Note: the PDK is modified. The flow below ran on ASAP7 with modified .lib files, in which the cells' delays, pin capacitances and power were randomly rescaled. The results are therefore not those of the original ASAP7. The other PDK files (.lef, .gds, wire RC) are unchanged.

File: src/rtl/ones_frame_accum_if.sv
// ones_frame_accum_if
// Groups the word-in / frame-total-out handshake of ones_frame_accum.
//
// Handshake rules, both ports:
//   A transfer happens on a rising clk edge where valid and ready are both 1.
//   The sender holds its data stable while valid=1 and ready=0.
//   Input port : cnt_in/in_valid from the counter stage, in_ready back to it.
//   Output port: sum_out/ovf/out_valid to downstream, out_ready from it.
//
// Modports:
//   slave  - the accumulator (consumes words, produces totals)
//   master - the environment (produces words, consumes totals)
//
// Parameter SUM_W must match the SUM_W of the attached accumulator.
interface ones_frame_accum_if #(
  parameter int SUM_W = 8
) ();

  logic [3:0]       cnt_in;
  logic             in_valid;
  logic             in_ready;
  logic [SUM_W-1:0] sum_out;
  logic             ovf;
  logic             out_valid;
  logic             out_ready;

  modport slave (
    input  cnt_in,
    input  in_valid,
    input  out_ready,
    output in_ready,
    output sum_out,
    output ovf,
    output out_valid
  );

  modport master (
    output cnt_in,
    output in_valid,
    output out_ready,
    input  in_ready,
    input  sum_out,
    input  ovf,
    input  out_valid
  );

endinterface

File: src/rtl/ones_frame_accum.sv
// ones_frame_accum
// Sums the 4-bit ones counts of FRAME_LEN accepted words and presents each
// frame total on a valid/ready output with full backpressure upstream.
//
// Ports:
//   clk        rising-edge clock
//   rst_n      asynchronous active-low reset
//   clr        synchronous clear of the partial frame and the output register;
//              beats both the input word and the output handshake
//   bus        ones_frame_accum_if.slave
//                cnt_in/in_valid/in_ready  : word input (0..15 per word)
//                sum_out/ovf/out_valid/out_ready : frame total output
//   dbg_state  current FSM state (0 = ACCUM, 1 = FULL), for observation only
//
// Parameters:
//   FRAME_LEN  words per frame, 1..255
//   SUM_W      accumulator / sum_out width, 4..16
//
// Build option:
//   ONES_ACC_SAT_EN  defined   : the total saturates at 2^SUM_W-1 once any
//                                addition in the frame carries out
//                    undefined : the total wraps modulo 2^SUM_W
//   ovf reports a carry-out anywhere in the frame in both builds, and the
//   handshake timing is identical.
module ones_frame_accum #(
  parameter int FRAME_LEN = 8,
  parameter int SUM_W     = 8
) (
  input  logic                clk,
  input  logic                rst_n,
  input  logic                clr,
  ones_frame_accum_if.slave   bus,
  output logic                dbg_state
);

  // idx needs at least one bit even when every word is its own frame.
  localparam int IDX_W = (FRAME_LEN > 1) ? $clog2(FRAME_LEN) : 1;
  localparam logic [IDX_W-1:0] IDX_LAST = IDX_W'(FRAME_LEN - 1);

`ifdef ONES_ACC_SAT_EN
  localparam logic [SUM_W-1:0] SUM_MAX = '1;
`endif

  // ACCUM: no result pending. FULL: sum_out/ovf hold a completed frame.
  typedef enum logic {
    ACCUM = 1'b0,
    FULL  = 1'b1
  } state_t;

  state_t           state_q,   state_d;
  logic [SUM_W-1:0] acc_q,     acc_d;
  logic             acc_ovf_q, acc_ovf_d;
  logic [IDX_W-1:0] idx_q,     idx_d;
  logic [SUM_W-1:0] sum_q,     sum_d;
  logic             ovf_q,     ovf_d;

  logic             accept;
  logic             last;
  logic [SUM_W:0]   sum_wide;
  logic             carry;
  logic             ovf_step;
  logic [SUM_W-1:0] acc_step;

  // ---------------------------------------------------------------------------
  // Handshake
  // ---------------------------------------------------------------------------
  // A word can be taken whenever the output slot is empty or is being drained
  // in the same cycle, which lets completed frames stream with no bubble.
  assign bus.in_ready  = (state_q == ACCUM) || bus.out_ready;
  assign accept        = bus.in_valid && bus.in_ready;
  assign last          = (idx_q == IDX_LAST);

  assign bus.sum_out   = sum_q;
  assign bus.ovf       = ovf_q;
  assign bus.out_valid = (state_q == FULL);
  assign dbg_state     = state_q;

  // ---------------------------------------------------------------------------
  // Datapath: one extra bit captures the carry-out of each addition.
  // ---------------------------------------------------------------------------
  assign sum_wide = {1'b0, acc_q} + {{(SUM_W - 3){1'b0}}, bus.cnt_in};
  assign carry    = sum_wide[SUM_W];
  assign ovf_step = acc_ovf_q | carry;

`ifdef ONES_ACC_SAT_EN
  // Once overflowed, the accumulator is pinned at the maximum; later words
  // may not carry again, so the sticky flag keeps it clamped.
  assign acc_step = ovf_step ? SUM_MAX : sum_wide[SUM_W-1:0];
`else
  assign acc_step = sum_wide[SUM_W-1:0];
`endif

  // ---------------------------------------------------------------------------
  // Next-state / next-datapath logic
  // ---------------------------------------------------------------------------
  always_comb begin
    state_d   = state_q;
    acc_d     = acc_q;
    acc_ovf_d = acc_ovf_q;
    idx_d     = idx_q;
    sum_d     = sum_q;
    ovf_d     = ovf_q;

    if (clr) begin
      // The word presented with clr is dropped and any pending result lost.
      state_d   = ACCUM;
      acc_d     = '0;
      acc_ovf_d = 1'b0;
      idx_d     = '0;
      sum_d     = '0;
      ovf_d     = 1'b0;
    end else begin
      // Drain first; a completing word below overrides this back to FULL.
      if ((state_q == FULL) && bus.out_ready) begin
        state_d = ACCUM;
      end

      if (accept) begin
        if (last) begin
          sum_d     = acc_step;
          ovf_d     = ovf_step;
          state_d   = FULL;
          acc_d     = '0;
          acc_ovf_d = 1'b0;
          idx_d     = '0;
        end else begin
          acc_d     = acc_step;
          acc_ovf_d = ovf_step;
          idx_d     = idx_q + 1'b1;
        end
      end
    end
  end

  // ---------------------------------------------------------------------------
  // State registers
  // ---------------------------------------------------------------------------
  always_ff @(posedge clk or negedge rst_n) begin
    if (!rst_n) begin
      state_q   <= ACCUM;
      acc_q     <= '0;
      acc_ovf_q <= 1'b0;
      idx_q     <= '0;
      sum_q     <= '0;
      ovf_q     <= 1'b0;
    end else begin
      state_q   <= state_d;
      acc_q     <= acc_d;
      acc_ovf_q <= acc_ovf_d;
      idx_q     <= idx_d;
      sum_q     <= sum_d;
      ovf_q     <= ovf_d;
    end
  end

endmodule

File: src/flat_wrapper.sv
// flat-port wrapper written by rule: the top's interface ports become plain ports
module ones_frame_accum_flat 
#(
  parameter int FRAME_LEN = 8,
  parameter int SUM_W     = 8
)
  (clk, rst_n, clr, dbg_state, bus_cnt_in, bus_in_valid, bus_out_ready, bus_in_ready, bus_sum_out, bus_ovf, bus_out_valid);
  ones_frame_accum_if #(.SUM_W(SUM_W)) bus_i ();
  input  logic clk;
  input  logic rst_n;
  input  logic clr;
  output logic dbg_state;
  input wire logic [$bits(bus_i.cnt_in)-1:0] bus_cnt_in;
  input wire logic [$bits(bus_i.in_valid)-1:0] bus_in_valid;
  input wire logic [$bits(bus_i.out_ready)-1:0] bus_out_ready;
  output wire logic [$bits(bus_i.in_ready)-1:0] bus_in_ready;
  output wire logic [$bits(bus_i.sum_out)-1:0] bus_sum_out;
  output wire logic [$bits(bus_i.ovf)-1:0] bus_ovf;
  output wire logic [$bits(bus_i.out_valid)-1:0] bus_out_valid;
  assign bus_i.cnt_in = bus_cnt_in;
  assign bus_i.in_valid = bus_in_valid;
  assign bus_i.out_ready = bus_out_ready;
  assign bus_in_ready = bus_i.in_ready;
  assign bus_sum_out = bus_i.sum_out;
  assign bus_ovf = bus_i.ovf;
  assign bus_out_valid = bus_i.out_valid;
  ones_frame_accum #(.FRAME_LEN(FRAME_LEN), .SUM_W(SUM_W)) u_core (.clk(clk), .rst_n(rst_n), .clr(clr), .bus(bus_i), .dbg_state(dbg_state));
endmodule
File: config.mk
export PLATFORM = asap7
export DESIGN_NAME = ones_frame_accum_flat
export DESIGN_NICKNAME = d
export VERILOG_FILES = /design/src/rtl/ones_frame_accum_if.sv /design/src/rtl/ones_frame_accum.sv /design/src/flat_wrapper.sv
export SDC_FILE = /design/constraint.sdc
export NUM_CORES = 1
export LEC_CHECK = 0
export BUFFER_PORTS_ARGS = -buffer_cell BUFx4_ASAP7_75t_R
export CORE_MARGIN = 1
export CORE_UTILIZATION = 52
export CORNER = TC
export DETAILED_ROUTE_END_ITERATION = 8
export PLACE_DENSITY_LB_ADDON = 0.05
export SETUP_SLACK_MARGIN = 50.0
export SYNTH_ARGS = -nofsm -noshare
export SYNTH_HDL_FRONTEND = slang
export SYNTH_SLANG_ARGS = --single-unit
export TC_NLDM_LIB_FILES = /design/modified/asap7sc7p5t_AO_RVT_TT_nldm_211120.lib /design/modified/asap7sc7p5t_INVBUF_RVT_TT_nldm_220122.lib /design/modified/asap7sc7p5t_OA_RVT_TT_nldm_211120.lib /design/modified/asap7sc7p5t_SIMPLE_RVT_TT_nldm_211120.lib /design/modified/asap7sc7p5t_SEQ_RVT_TT_nldm_220123.lib
export TNS_END_PERCENT = 100
File: constraint.sdc
# times in ps, capacitances in fF
create_clock -name clk -period 235 [get_ports clk]
set_clock_uncertainty 15 [all_clocks]
set_input_delay 58.75 -clock clk [delete_from_list [all_inputs] [get_ports clk]]
set_output_delay 58.75 -clock clk [all_outputs]
set_load 5 [all_outputs]
File: asap7_excerpts/config.mk
# Some lines of asap7/config.mk
# A value set with ?= is a default, which the design's own settings replace.
export DONT_USE_CELLS          = *x1p*_ASAP7* *xp*_ASAP7*
export DONT_USE_CELLS          += SDF* ICG*
export IO_PLACER_H             ?= M4
export IO_PLACER_V             ?= M5
export MIN_ROUTING_LAYER       ?= M2
export MIN_CLK_ROUTING_LAYER   ?= M4
export MAX_ROUTING_LAYER       ?= M7
File: asap7_excerpts/tech.lef
# Some lines of asap7/lef/asap7_tech_1x_201209.lef
LAYER M1
  TYPE ROUTING ;
  DIRECTION VERTICAL ;
  PITCH 0.036 ;
  WIDTH 0.018 ;
END M1
LAYER M2
  TYPE ROUTING ;
  DIRECTION HORIZONTAL ;
  WIDTH 0.018 ;
  PITCH 0.045 0.036 ;
END M2
LAYER M3
  TYPE ROUTING ;
  DIRECTION VERTICAL ;
  PITCH 0.036 ;
  WIDTH 0.018 ;
END M3
LAYER M4
  TYPE ROUTING ;
  DIRECTION HORIZONTAL ;
  PITCH 0.048 ;
  WIDTH 0.024 ;
END M4
LAYER M5
  TYPE ROUTING ;
  DIRECTION VERTICAL ;
  PITCH 0.048 ;
  WIDTH 0.024 ;
END M5
LAYER M6
  TYPE ROUTING ;
  DIRECTION HORIZONTAL ;
  PITCH 0.064 ;
  WIDTH 0.032 ;
END M6
LAYER M7
  TYPE ROUTING ;
  DIRECTION VERTICAL ;
  PITCH 0.064 ;
  WIDTH 0.032 ;
  TYPE ROUTING ;
  DIRECTION VERTICAL ;
END M7
# Some lines of asap7/lef/asap7sc7p5t_28_R_1x_220121a.lef
SITE asap7sc7p5t
  CLASS CORE ;
  SIZE 0.054 BY 0.270 ;
END asap7sc7p5t
File: asap7_excerpts/setRC.tcl
# Some lines of asap7/setRC.tcl
# kohm/um and fF/um, for estimates until the routed wires are extracted.
set_layer_rc -layer M2 -resistance 4.62311E-02 -capacitance 1.84542E-01
set_layer_rc -layer M3 -resistance 3.63251E-02 -capacitance 1.53955E-01
set_layer_rc -layer M4 -resistance 2.03083E-02 -capacitance 1.89434E-01
set_layer_rc -layer M5 -resistance 1.93005E-02 -capacitance 1.71593E-01
set_layer_rc -layer M6 -resistance 1.18619E-02 -capacitance 1.76146E-01
set_layer_rc -layer M7 -resistance 1.25311E-02 -capacitance 1.47030E-01
set_wire_rc -signal -resistance 3.23151E-02 -capacitance 1.73323E-01
set_wire_rc -clock -resistance 5.13971E-02 -capacitance 1.44549E-01
File: asap7_excerpts/modified/cells.lib
/* Modified .lib (not the original ASAP7 values) */
/* An excerpt, not the whole library; the values are the modified ones that the flow read. Cells:
   for some kinds of gate, the type with the most instances after synthesis. It also covers part of
   the worst setup path after synthesis. Delay tables are given for some arcs of that path, cut to
   the rows and columns near its slews and loads. Where several tables fit an arc's edges, the
   slowest sets its delay; tables that set no delay on this path are left out. The other tables are
   samples, cut to their first index points. Units and nominal conditions, the same in each file,
   are given once. Other cells, attributes and tables are omitted. */
/* /design/modified/asap7sc7p5t_AO_RVT_TT_nldm_211120.lib (modified) */
library (asap7sc7p5t_AO_RVT_TT_nldm_211120) {
  delay_model : table_lookup;
  capacitive_load_unit (1,ff);
  leakage_power_unit : "1pW";
  time_unit : "1ps";
  voltage_unit : "1V";
  input_threshold_pct_fall : 50;
  input_threshold_pct_rise : 50;
  nom_voltage : 0.7;
  output_threshold_pct_fall : 50;
  output_threshold_pct_rise : 50;
  slew_lower_threshold_pct_fall : 10;
  slew_lower_threshold_pct_rise : 10;
  slew_upper_threshold_pct_fall : 90;
  slew_upper_threshold_pct_rise : 90;
  lu_table_template (delay_template_7x7_x1) {
    variable_1 : input_net_transition;
    variable_2 : total_output_net_capacitance;
  }
  cell (AO21x1_ASAP7_75t_R) {
    area : 0.08748;
    leakage_power () {
      value : 82.5064;
    }
    pin (Y) {
      direction : output;
      function : "(A1 * A2) + (B)";
    }
    pin (A1) {
      direction : input;
      capacitance : 0.511543;
      rise_capacitance : 0.511543;
      fall_capacitance : 0.503681;
    }
    pin (A2) {
      direction : input;
      capacitance : 0.524418;
      rise_capacitance : 0.524418;
      fall_capacitance : 0.524041;
    }
    pin (B) {
      direction : input;
      capacitance : 0.525078;
      rise_capacitance : 0.519349;
      fall_capacitance : 0.525078;
    }
  }
  cell (AOI221x1_ASAP7_75t_R) {
    area : 0.20412;
    pin (Y) {
      direction : output;
      function : "(!A1 * !B1 * !C) + (!A1 * !B2 * !C) + (!A2 * !B1 * !C) + (!A2 * !B2 * !C)";
      timing () {
        related_pin : "B1";
        timing_sense : negative_unate;
        timing_type : combinational;
        when : "(A1 * !A2 * B2 * !C)";
        cell_rise (delay_template_7x7_x1) {
          index_1 ("20, 40");
          index_2 ("0.72, 1.44, 2.88");
          values ( \
            "12.8418, 16.1304, 22.5461", \
            "15.4546, 19.4494, 26.4219" \
          );
        }
      }
    }
    pin (A1) {
      direction : input;
      capacitance : 0.811695;
      rise_capacitance : 0.796324;
      fall_capacitance : 0.811695;
    }
    pin (A2) {
      direction : input;
      capacitance : 0.768625;
      rise_capacitance : 0.760644;
      fall_capacitance : 0.768625;
    }
    pin (B1) {
      direction : input;
      capacitance : 0.811403;
      rise_capacitance : 0.799957;
      fall_capacitance : 0.811403;
    }
    pin (B2) {
      direction : input;
      capacitance : 0.773817;
      rise_capacitance : 0.768108;
      fall_capacitance : 0.773817;
    }
    pin (C) {
      direction : input;
      capacitance : 0.799714;
      rise_capacitance : 0.799714;
      fall_capacitance : 0.799037;
    }
  }
}
/* /design/modified/asap7sc7p5t_INVBUF_RVT_TT_nldm_220122.lib (modified) */
library (asap7sc7p5t_INVBUF_RVT_TT_nldm_211120) {
  lu_table_template (delay_template_7x7_x1) {
    variable_1 : input_net_transition;
    variable_2 : total_output_net_capacitance;
  }
  power_lut_template (power_template_7x7_x1) {
    variable_1 : input_transition_time;
    variable_2 : total_output_net_capacitance;
  }
  cell (BUFx2_ASAP7_75t_R) {
    area : 0.0729;
    leakage_power () {
      value : 81.8556;
    }
    pin (Y) {
      direction : output;
      function : "A";
      timing () {
        related_pin : "A";
        timing_sense : positive_unate;
        timing_type : combinational;
        cell_rise (delay_template_7x7_x1) {
          index_1 ("5, 10");
          index_2 ("1.44, 2.88");
          values ( \
            "13.0257, 15.576", \
            "14.393, 16.8897" \
          );
        }
      }
      internal_power () {
        related_pin : "A";
        rise_power (power_template_7x7_x1) {
          index_1 ("5, 10, 20");
          index_2 ("1.44, 2.88");
          values ( \
            "0.0851586, 0.089231", \
            "0.0833725, 0.0871068", \
            "0.0796549, 0.0820387" \
          );
        }
      }
    }
    pin (A) {
      direction : input;
      capacitance : 0.496879;
      rise_capacitance : 0.496879;
      fall_capacitance : 0.496834;
    }
  }
  cell (INVx1_ASAP7_75t_R) {
    area : 0.04374;
    leakage_power () {
      value : 26.091;
    }
    pin (Y) {
      direction : output;
      function : "!A";
      timing () {
        related_pin : "A";
        timing_sense : negative_unate;
        timing_type : combinational;
        cell_rise (delay_template_7x7_x1) {
          index_1 ("20, 40");
          index_2 ("0.72, 1.44, 2.88");
          values ( \
            "9.0427, 11.9095, 16.5084", \
            "12.2381, 16.1449, 22.0242" \
          );
        }
      }
    }
    pin (A) {
      direction : input;
      capacitance : 0.471145;
      rise_capacitance : 0.471145;
      fall_capacitance : 0.470932;
    }
  }
}
/* /design/modified/asap7sc7p5t_OA_RVT_TT_nldm_211120.lib (modified) */
library (asap7sc7p5t_OA_RVT_TT_nldm_211120) {
  lu_table_template (delay_template_7x7_x1) {
    variable_1 : input_net_transition;
    variable_2 : total_output_net_capacitance;
  }
  cell (OA21x2_ASAP7_75t_R) {
    area : 0.10206;
    leakage_power () {
      value : 90.6892;
    }
    pin (Y) {
      direction : output;
      function : "(A1 * B) + (A2 * B)";
      timing () {
        related_pin : "A2";
        timing_sense : positive_unate;
        timing_type : combinational;
        cell_fall (delay_template_7x7_x1) {
          index_1 ("5, 10");
          index_2 ("1.44, 2.88, 5.76");
          values ( \
            "16.6247, 19.042, 23.0602", \
            "17.579, 20.0041, 24.0122" \
          );
        }
      }
    }
    pin (A1) {
      direction : input;
      capacitance : 0.515856;
      rise_capacitance : 0.508845;
      fall_capacitance : 0.515856;
    }
    pin (A2) {
      direction : input;
      capacitance : 0.543949;
      rise_capacitance : 0.543049;
      fall_capacitance : 0.543949;
    }
    pin (B) {
      direction : input;
      capacitance : 0.532568;
      rise_capacitance : 0.532568;
      fall_capacitance : 0.525553;
    }
  }
}
/* /design/modified/asap7sc7p5t_SIMPLE_RVT_TT_nldm_211120.lib (modified) */
library (asap7sc7p5t_SIMPLE_RVT_TT_nldm_211120) {
  lu_table_template (delay_template_7x7_x1) {
    variable_1 : input_net_transition;
    variable_2 : total_output_net_capacitance;
  }
  power_lut_template (power_template_7x7_x1) {
    variable_1 : input_transition_time;
    variable_2 : total_output_net_capacitance;
  }
  cell (AND2x2_ASAP7_75t_R) {
    area : 0.08748;
    leakage_power () {
      value : 128.816;
    }
    pin (Y) {
      direction : output;
      function : "(A * B)";
      timing () {
        related_pin : "A";
        timing_sense : positive_unate;
        timing_type : combinational;
        cell_rise (delay_template_7x7_x1) {
          index_1 ("10, 20");
          index_2 ("1.44, 2.88, 5.76");
          values ( \
            "13.1322, 15.4048, 19.3804", \
            "14.6008, 16.8694, 20.8349" \
          );
        }
      }
      internal_power () {
        related_pin : "B";
        rise_power (power_template_7x7_x1) {
          index_1 ("5, 10");
          index_2 ("1.44, 2.88, 5.76");
          values ( \
            "0.119066, 0.124456, 0.129976", \
            "0.116766, 0.122097, 0.127743" \
          );
        }
      }
    }
    pin (A) {
      direction : input;
      capacitance : 0.338328;
      rise_capacitance : 0.338328;
      fall_capacitance : 0.329072;
    }
    pin (B) {
      direction : input;
      capacitance : 0.368425;
      rise_capacitance : 0.368217;
      fall_capacitance : 0.368425;
    }
  }
  cell (FAx1_ASAP7_75t_R) {
    area : 0.20412;
    leakage_power () {
      value : 182.483;
    }
    pin (CON) {
      direction : output;
      function : "(!A * !B) + (!A * !CI) + (!B * !CI)";
      timing () {
        related_pin : "CI";
        timing_sense : negative_unate;
        timing_type : combinational;
        when : "(A * !B)";
        cell_fall (delay_template_7x7_x1) {
          index_1 ("5, 10, 20");
          index_2 ("1.44, 2.88");
          values ( \
            "14.3447, 20.8882", \
            "15.6529, 22.202", \
            "18.0953, 24.7183" \
          );
        }
      }
    }
    pin (SN) {
      direction : output;
      function : "(A * B * !CI) + (A * !B * CI) + (!A * B * CI) + (!A * !B * !CI)";
    }
    pin (A) {
      direction : input;
      capacitance : 1.88177;
      rise_capacitance : 1.87799;
      fall_capacitance : 1.88177;
    }
    pin (B) {
      direction : input;
      capacitance : 2.05661;
      rise_capacitance : 2.05574;
      fall_capacitance : 2.05661;
    }
    pin (CI) {
      direction : input;
      capacitance : 1.53929;
      rise_capacitance : 1.53707;
      fall_capacitance : 1.53929;
    }
  }
  cell (NAND2x1_ASAP7_75t_R) {
    area : 0.08748;
    leakage_power () {
      value : 82.112;
    }
    pin (Y) {
      direction : output;
      function : "(!A) + (!B)";
      timing () {
        related_pin : "A";
        timing_sense : negative_unate;
        timing_type : combinational;
        cell_rise (delay_template_7x7_x1) {
          index_1 ("5, 10, 20");
          index_2 ("0.72, 1.44, 2.88");
          values ( \
            "9.96202, 12.8076, 18.3579", \
            "11.6088, 14.5478, 20.0796", \
            "15.1207, 18.0043, 23.6046" \
          );
        }
      }
    }
    pin (A) {
      direction : input;
      capacitance : 0.871361;
      rise_capacitance : 0.871361;
      fall_capacitance : 0.839494;
    }
    pin (B) {
      direction : input;
      capacitance : 0.871491;
      rise_capacitance : 0.870182;
      fall_capacitance : 0.871491;
    }
  }
  cell (NOR2x1_ASAP7_75t_R) {
    area : 0.08748;
    leakage_power () {
      value : 41.852;
    }
    pin (Y) {
      direction : output;
      function : "(!A * !B)";
      timing () {
        related_pin : "A";
        timing_sense : negative_unate;
        timing_type : combinational;
        cell_rise (delay_template_7x7_x1) {
          index_1 ("5, 10");
          index_2 ("0.72, 1.44");
          values ( \
            "5.50771, 7.17269", \
            "6.40001, 8.07812" \
          );
        }
      }
    }
    pin (A) {
      direction : input;
      capacitance : 0.791074;
      rise_capacitance : 0.761357;
      fall_capacitance : 0.791074;
    }
    pin (B) {
      direction : input;
      capacitance : 0.803572;
      rise_capacitance : 0.803572;
      fall_capacitance : 0.801621;
    }
  }
  cell (OR2x2_ASAP7_75t_R) {
    area : 0.08748;
    leakage_power () {
      value : 94.6172;
    }
    pin (Y) {
      direction : output;
      function : "(A) + (B)";
    }
    pin (A) {
      direction : input;
      capacitance : 0.526986;
      rise_capacitance : 0.515276;
      fall_capacitance : 0.526986;
    }
    pin (B) {
      direction : input;
      capacitance : 0.541595;
      rise_capacitance : 0.541595;
      fall_capacitance : 0.540341;
    }
  }
  cell (OR5x2_ASAP7_75t_R) {
    area : 0.13122;
    pin (Y) {
      direction : output;
      function : "(A) + (B) + (C) + (D) + (E)";
      timing () {
        related_pin : "E";
        timing_sense : positive_unate;
        timing_type : combinational;
        cell_fall (delay_template_7x7_x1) {
          index_1 ("5, 10");
          index_2 ("1.44, 2.88");
          values ( \
            "54.0101, 59.0555", \
            "55.1315, 60.1732" \
          );
        }
      }
    }
    pin (A) {
      direction : input;
      capacitance : 0.537789;
      rise_capacitance : 0.537789;
      fall_capacitance : 0.535559;
    }
    pin (B) {
      direction : input;
      capacitance : 0.488257;
      rise_capacitance : 0.476207;
      fall_capacitance : 0.488257;
    }
    pin (C) {
      direction : input;
      capacitance : 0.486339;
      rise_capacitance : 0.474077;
      fall_capacitance : 0.486339;
    }
    pin (D) {
      direction : input;
      capacitance : 0.487918;
      rise_capacitance : 0.474821;
      fall_capacitance : 0.487918;
    }
    pin (E) {
      direction : input;
      capacitance : 0.526441;
      rise_capacitance : 0.512411;
      fall_capacitance : 0.526441;
    }
  }
  cell (TIEHIx1_ASAP7_75t_R) {
    area : 0.04374;
    leakage_power () {
      value : 0.429648;
    }
    pin (H) {
      direction : output;
      function : "1";
    }
  }
  cell (XNOR2x2_ASAP7_75t_R) {
    area : 0.16038;
    leakage_power () {
      value : 177.403;
    }
    pin (Y) {
      direction : output;
      function : "(A * B) + (!A * !B)";
      timing () {
        related_pin : "A";
        timing_sense : positive_unate;
        timing_type : combinational;
        when : "B";
        cell_rise (delay_template_7x7_x1) {
          index_1 ("5, 10, 20");
          index_2 ("1.44, 2.88, 5.76");
          values ( \
            "14.5237, 16.9748, 21.184", \
            "15.2894, 17.7402, 21.9503", \
            "16.7805, 19.2231, 23.4176" \
          );
        }
      }
    }
    pin (A) {
      direction : input;
      capacitance : 0.719765;
      rise_capacitance : 0.716611;
      fall_capacitance : 0.719765;
    }
    pin (B) {
      direction : input;
      capacitance : 0.695858;
      rise_capacitance : 0.695858;
      fall_capacitance : 0.61847;
    }
  }
}
/* /design/modified/asap7sc7p5t_SEQ_RVT_TT_nldm_220123.lib (modified) */
library (asap7sc7p5t_SEQ_RVT_TT_nldm_220123) {
  lu_table_template (delay_template_7x7) {
    variable_1 : input_net_transition;
    variable_2 : total_output_net_capacitance;
  }
  power_lut_template (passive_power_template_7x1) {
    variable_1 : input_transition_time;
  }
  cell (DFFASRHQNx1_ASAP7_75t_R) {
    area : 0.37908;
    leakage_power () {
      value : 164.476;
    }
    pin (QN) {
      direction : output;
      function : "IQN";
      timing () {
        related_pin : "CLK";
        timing_sense : non_unate;
        timing_type : rising_edge;
        cell_fall (delay_template_7x7) {
          index_1 ("5, 10, 20");
          index_2 ("0.72, 1.44, 2.88");
          values ( \
            "50.7468, 56.389, 65.1996", \
            "52.407, 58.0622, 66.877", \
            "55.6636, 61.3204, 70.137" \
          );
        }
      }
    }
    pin (CLK) {
      direction : input;
      capacitance : 0.421238;
      rise_capacitance : 0.421238;
      fall_capacitance : 0.419597;
      internal_power () {
        when : "(!D * !RESETN * !SETN * !QN)";
        rise_power (passive_power_template_7x1) {
          index_1 ("5, 10, 20");
          values ( \
            "0.160208, 0.158465, 0.155537" \
          );
        }
      }
    }
    pin (D) {
      direction : input;
      capacitance : 0.511128;
      rise_capacitance : 0.511128;
      fall_capacitance : 0.508467;
    }
    pin (RESETN) {
      direction : input;
      capacitance : 0.673209;
      rise_capacitance : 0.673209;
      fall_capacitance : 0.670965;
    }
    pin (SETN) {
      direction : input;
      capacitance : 0.9823;
      rise_capacitance : 0.980288;
      fall_capacitance : 0.9823;
    }
    ff (IQN,IQNN) {
      clear : "!SETN";
      clocked_on : "CLK";
      next_state : "!D";
      preset : "!RESETN";
    }
  }
}
Results with the modified .lib:
== The excerpt's cells in the synthesized netlist ==
{| class="wikitable"
|+ Instances and area
! cell !! count !! area of all instances (µm²)
|-
| DFFASRHQNx1 || 22 || 8.340
|-
| INVx1 || 21 || 0.919
|-
| BUFx2 || 13 || 0.948
|-
| AND2x2 || 11 || 0.962
|-
| NAND2x1 || 8 || 0.700
|-
| OA21x2 || 7 || 0.714
|-
| NOR2x1 || 7 || 0.612
|-
| AO21x1 || 6 || 0.525
|-
| XNOR2x2 || 5 || 0.802
|-
| OR2x2 || 4 || 0.350
|-
| AOI221x1 || 1 || 0.204
|-
| FAx1 || 1 || 0.204
|-
| OR5x2 || 1 || 0.131
|-
| TIEHIx1 || 1 || 0.044
|-
| other types (21) || 49 || 5.847
|-
| all cells || 157 || 21.301
|}

== Slew, load and delay along the worst setup path after synthesis ==
Ideal clock, no wire load.

* Path kind: flip-flop to flip-flop
* Launch clock arrival: 0.0 ps

{| class="wikitable"
|+ Arc by arc
! cell !! pins !! transitions !! input slew (ps) !! fanout !! load (fF) !! arc delay (ps) !! arrival at the output (ps)
|-
| DFFASRHQNx1 || CLK to QN || rise to fall || 0.0 || 4 || 2.40 || 60.6 || 60.6
|-
| INVx1 || A to Y || fall to rise || 33.6 || 2 || 1.36 || 14.4 || 75.0
|-
| AND2x2 || A to Y || rise to rise || 16.4 || 1 || 1.54 || 14.2 || 89.2
|-
| FAx1 || CI to CON || rise to fall || 7.7 || 2 || 1.61 || 15.8 || 105.0
|-
| MAJx2 || C to Y || fall to fall || 27.4 || 2 || 1.43 || 26.1 || 131.1
|-
| OA21x2 || A2 to Y || fall to fall || 9.6 || 2 || 1.14 || 17.0 || 148.1
|-
| OR5x2 || E to Y || fall to fall || 7.3 || 2 || 1.72 || 55.5 || 203.6
|-
| AOI221x1 || B1 to Y || fall to rise || 20.4 || 1 || 0.51 || 11.9 || 215.6
|}

* Arrival time: 215.6 ps
* Data required time: 197.1 ps
* Setup slack: -18.4 ps

Results with the modified .lib:
==> impl_metrics.json <==
{
  "critPathMaxFanout": 2,
  "period_share_pct": 101,
  "synthFlopType": "DFFASRHQNx1",
  "clk-insertion-delay-late_ps": 35,
  "syn-cell-area_um2": 21.3,
  "htree_levels": 1,
  "die_x_um": 8.40,
  "final-hold-violation-count": 0,
  "synth_fa_ha_area_share_pct": 1.57,
  "hold_path_class": "in2async",
  "rsz0062_at_grt": "yes",
  "slew_viol_final": 0,
  "wire_per_inst_um": 1.56,
  "dieArea_um2": 70.6,
  "ant_nets": 0,
  "clk_path_buf_depth": 2,
  "yosysWarningCount": 1,
  "rows": 23,
  "grt_first_pass_wirelength_um": 690,
  "cts_tree": "done",
  "vias": 1623,
  "yosysMostFrequentCell": "DFFASRHQNx1",
  "overflow": 0,
  "slew_headroom_pct": 85.3,
  "synth_compound_area_share_pct": 20.8,
  "r2r-end": "u_core.bus.ovf",
  "finalSetupTns_ps": -2.17,
  "worstSetupStartpointType": "register",
  "pre_cts_ws_ps": -11.7,
  "grt_max_degree": 23,
  "max_cap_viol_count": 0,
  "synth_commonest_cells": "22 x DFFASRHQNx1, 21 x INVx1, 13 x BUFx2",
  "io_buffer_count": 20,
  "layout_setup_ws_ps": -2.17,
  "cp.arrival_ps": 241,
  "dr.pass1.iters": 3,
  "crit_path_start": "u_core.acc_q[0]",
  "r2r_slack_ps": -2,
  "ys_seq_area_share_pct": 39.2,
  "power.total_w": 0.000128,
  "grt_use_total_pct": 7.82,
  "synthToLayoutAreaGrowth_pct": 35.9,
  "grt_pass1_vias": 1536,
  "m2_length_um": 161,
  "hpwl_um": 304,
  "cts_made_buffers": 3,
  "synth_top_area_cell": "DFFASRHQNx1",
  "finalNetCount": 236,
  "routed_wirelength_um": 420,
  "via_per_inst": 6.01,
  "clock_sinks": 22,
  "ir_worst_vdd_mv": 1.86,
  "fin_crit_ps": 237,
  "outcome": "finished, violations left",
  "initial_core_util_pct": 53.8,
  "n_antenna_cell": 0,
  "path_clk_slew_ps": 27,
  "critPathCaptureType": "register",
  "rr_startpoint": "u_core.acc_q[0]",
  "drc": 0,
  "yosysTopAreaCellShare_pct": 39.2,
  "synth_cell_types": 35,
  "synth_simple_gate_area_share_pct": 23.3,
  "ios": 21,
  "async_reset_ff_share_pct": 100,
  "synth_comb_area_leader": "simple AND/OR/NAND/NOR gates",
  "drt_iter0_markers": 31,
  "core_area_um2": 39.6,
  "ff2ff_path_depth": 7,
  "max_freq_mhz": 4220,
  "timing.hold.ws_ps": 3.76,
  "power.leakage_nw": 17.3,
  "ys_ff_latch": 22,
  "power.density_nw_per_um2": 4430,
  "setup_viol": 1,
  "root_buffer": "BUFx2",
  "synthXorXnorAreaFrac_pct": 4.52,
  "m4_length_um": 33,
  "gp_congestion": 0.493,
  "avgSynthCellArea_um2": 0.136,
  "required_ps": 238,
  "synthTopCellsByArea": "DFFASRHQNx1 39%, AND2x2 4.5%, BUFx2 4.4%, INVx1 4.3%, AND3x1 4.1%",
  "violations": "setup timing",
  "path_class": "reg2reg",
  "fp.dieH_um": 8.40,
  "final_layout_size_suffix_gt1_share_pct": 46.9,
  "m3WireLength_um": 215,
  "worst_pin_slew_ps": 47.1,
  "synth_cells": 157,
  "cts_hold_buf": 0
}
-- worst max-delay path by stage --
stage | depth (start not counted) | slack, ps | end
6_report | 7 | -2 | u_core.bus.ovf
5_1_grt | 7 | -9 | u_core.bus.ovf
4_1_cts | 7 | -3 | u_core.bus.ovf
3_5_place_dp | 7 | -12 | u_core.bus.ovf
3_3_place_gp | 7 | -6 | u_core.bus.ovf
2_1_floorplan | 7 | -8 | u_core.bus.ovf
-- cells in the final DEF (no fill, tap or decap), types with 2 or more instances in the layout --
cell type / n
BUFx4: 8
OAI22x1: 3
BUFx6f: 14
NAND2x1: 6
BUFx3: 35
NAND2x2: 2
BUFx2: 3
NOR2x1: 7
INVx2: 3
AO21x1: 6
OR2x2: 4
XNOR2x2: 5
INVx1: 18
AO221x1: 5
AND3x1: 10
OA21x2: 7
DFFASRHQNx1: 22
TIEHIx1: 22
OR3x1: 3
OA211x2: 3
AND4x1: 4
AO32x1: 4
OAI21x1: 3
AND2x2: 10
-- critical path, stage by stage, from the launching register on --
cell and delay (ps):
DFFASRHQNx1 62, INVx1 12, AND2x2 14, FAx1 15
MAJx2 24, OA21x2 17, OR5x2 48, AOI221x1 13
-- power breakdown --
part	internal (W)	leakage (nW)	switching, W	total [W]
Combinational	0.0000194	15.4	0.0000282	0.0000476
Sequential	0.0000407	1.81	0.00000291	0.0000436
Clock	0.00000660	0.123	0.0000305	0.0000371
Total	0.0000667	17.3	0.0000615	0.000128
-- layout make-up --
cell class,instances,area [µm²]
timing repair buffer,58,6.04
clock buffer,3,0.219
multi-input combinational,97,11.0
fill,202,10.6
tap,46,1.34
sequential,22,8.34
inverter,22,1.04
tie,22,0.962
-- stage by stage --
step / area (µm²) / instances / utilization [%]
global placement: 25.5 / 241 / 64.5
finish: 28.9 / 270 / 73.1
detailed placement: 25.5 / 241 / 64.5
floorplan: 22.5 / 178 / -
global route: 28.9 / 270 / 73.1
CTS: 28.0 / 263 / 70.8
-- flip-flops by register name, summed over array words and instances, names as in the netlist --
signal	count
u_core.bus.sum_out	8
u_core.bus.out_valid	1
u_core.idx_q	3
u_core.bus.ovf	1
u_core.acc_ovf_q	1
u_core.acc_q	8
-- layer usage --
metal / vias to the layer above / global-route usage, % / share of wire, %
M1: 642 / - / -
M2: 898 / 17.2 / 38
M3: 72 / 16.5 / 51
M4: 11 / 1.92 / 7.9
M5: 0 / 2.33 / 2.4
M6: 0 / 0 / 0
M7: - / 0 / 0
-- what timing repair did --
action,4_1_cts,5_1_grt
pin swaps,14,15
setup buffers,19,7
resized for setup,26,6
endpoints found under the setup margin,30,30
gates cloned,0,0
endpoints found under the hold margin,0,0
-- kinds of logic after synthesis --
kind of cell / after synthesis
adders and majority gates: 2
DFF: 22
buffers and inverters: 37
other: 1
xor gates and xnor gates: 6
and+or+nand+nor: 53
AOI/OAI and AO/OA: 36
(Power assumes the default switching activity.)
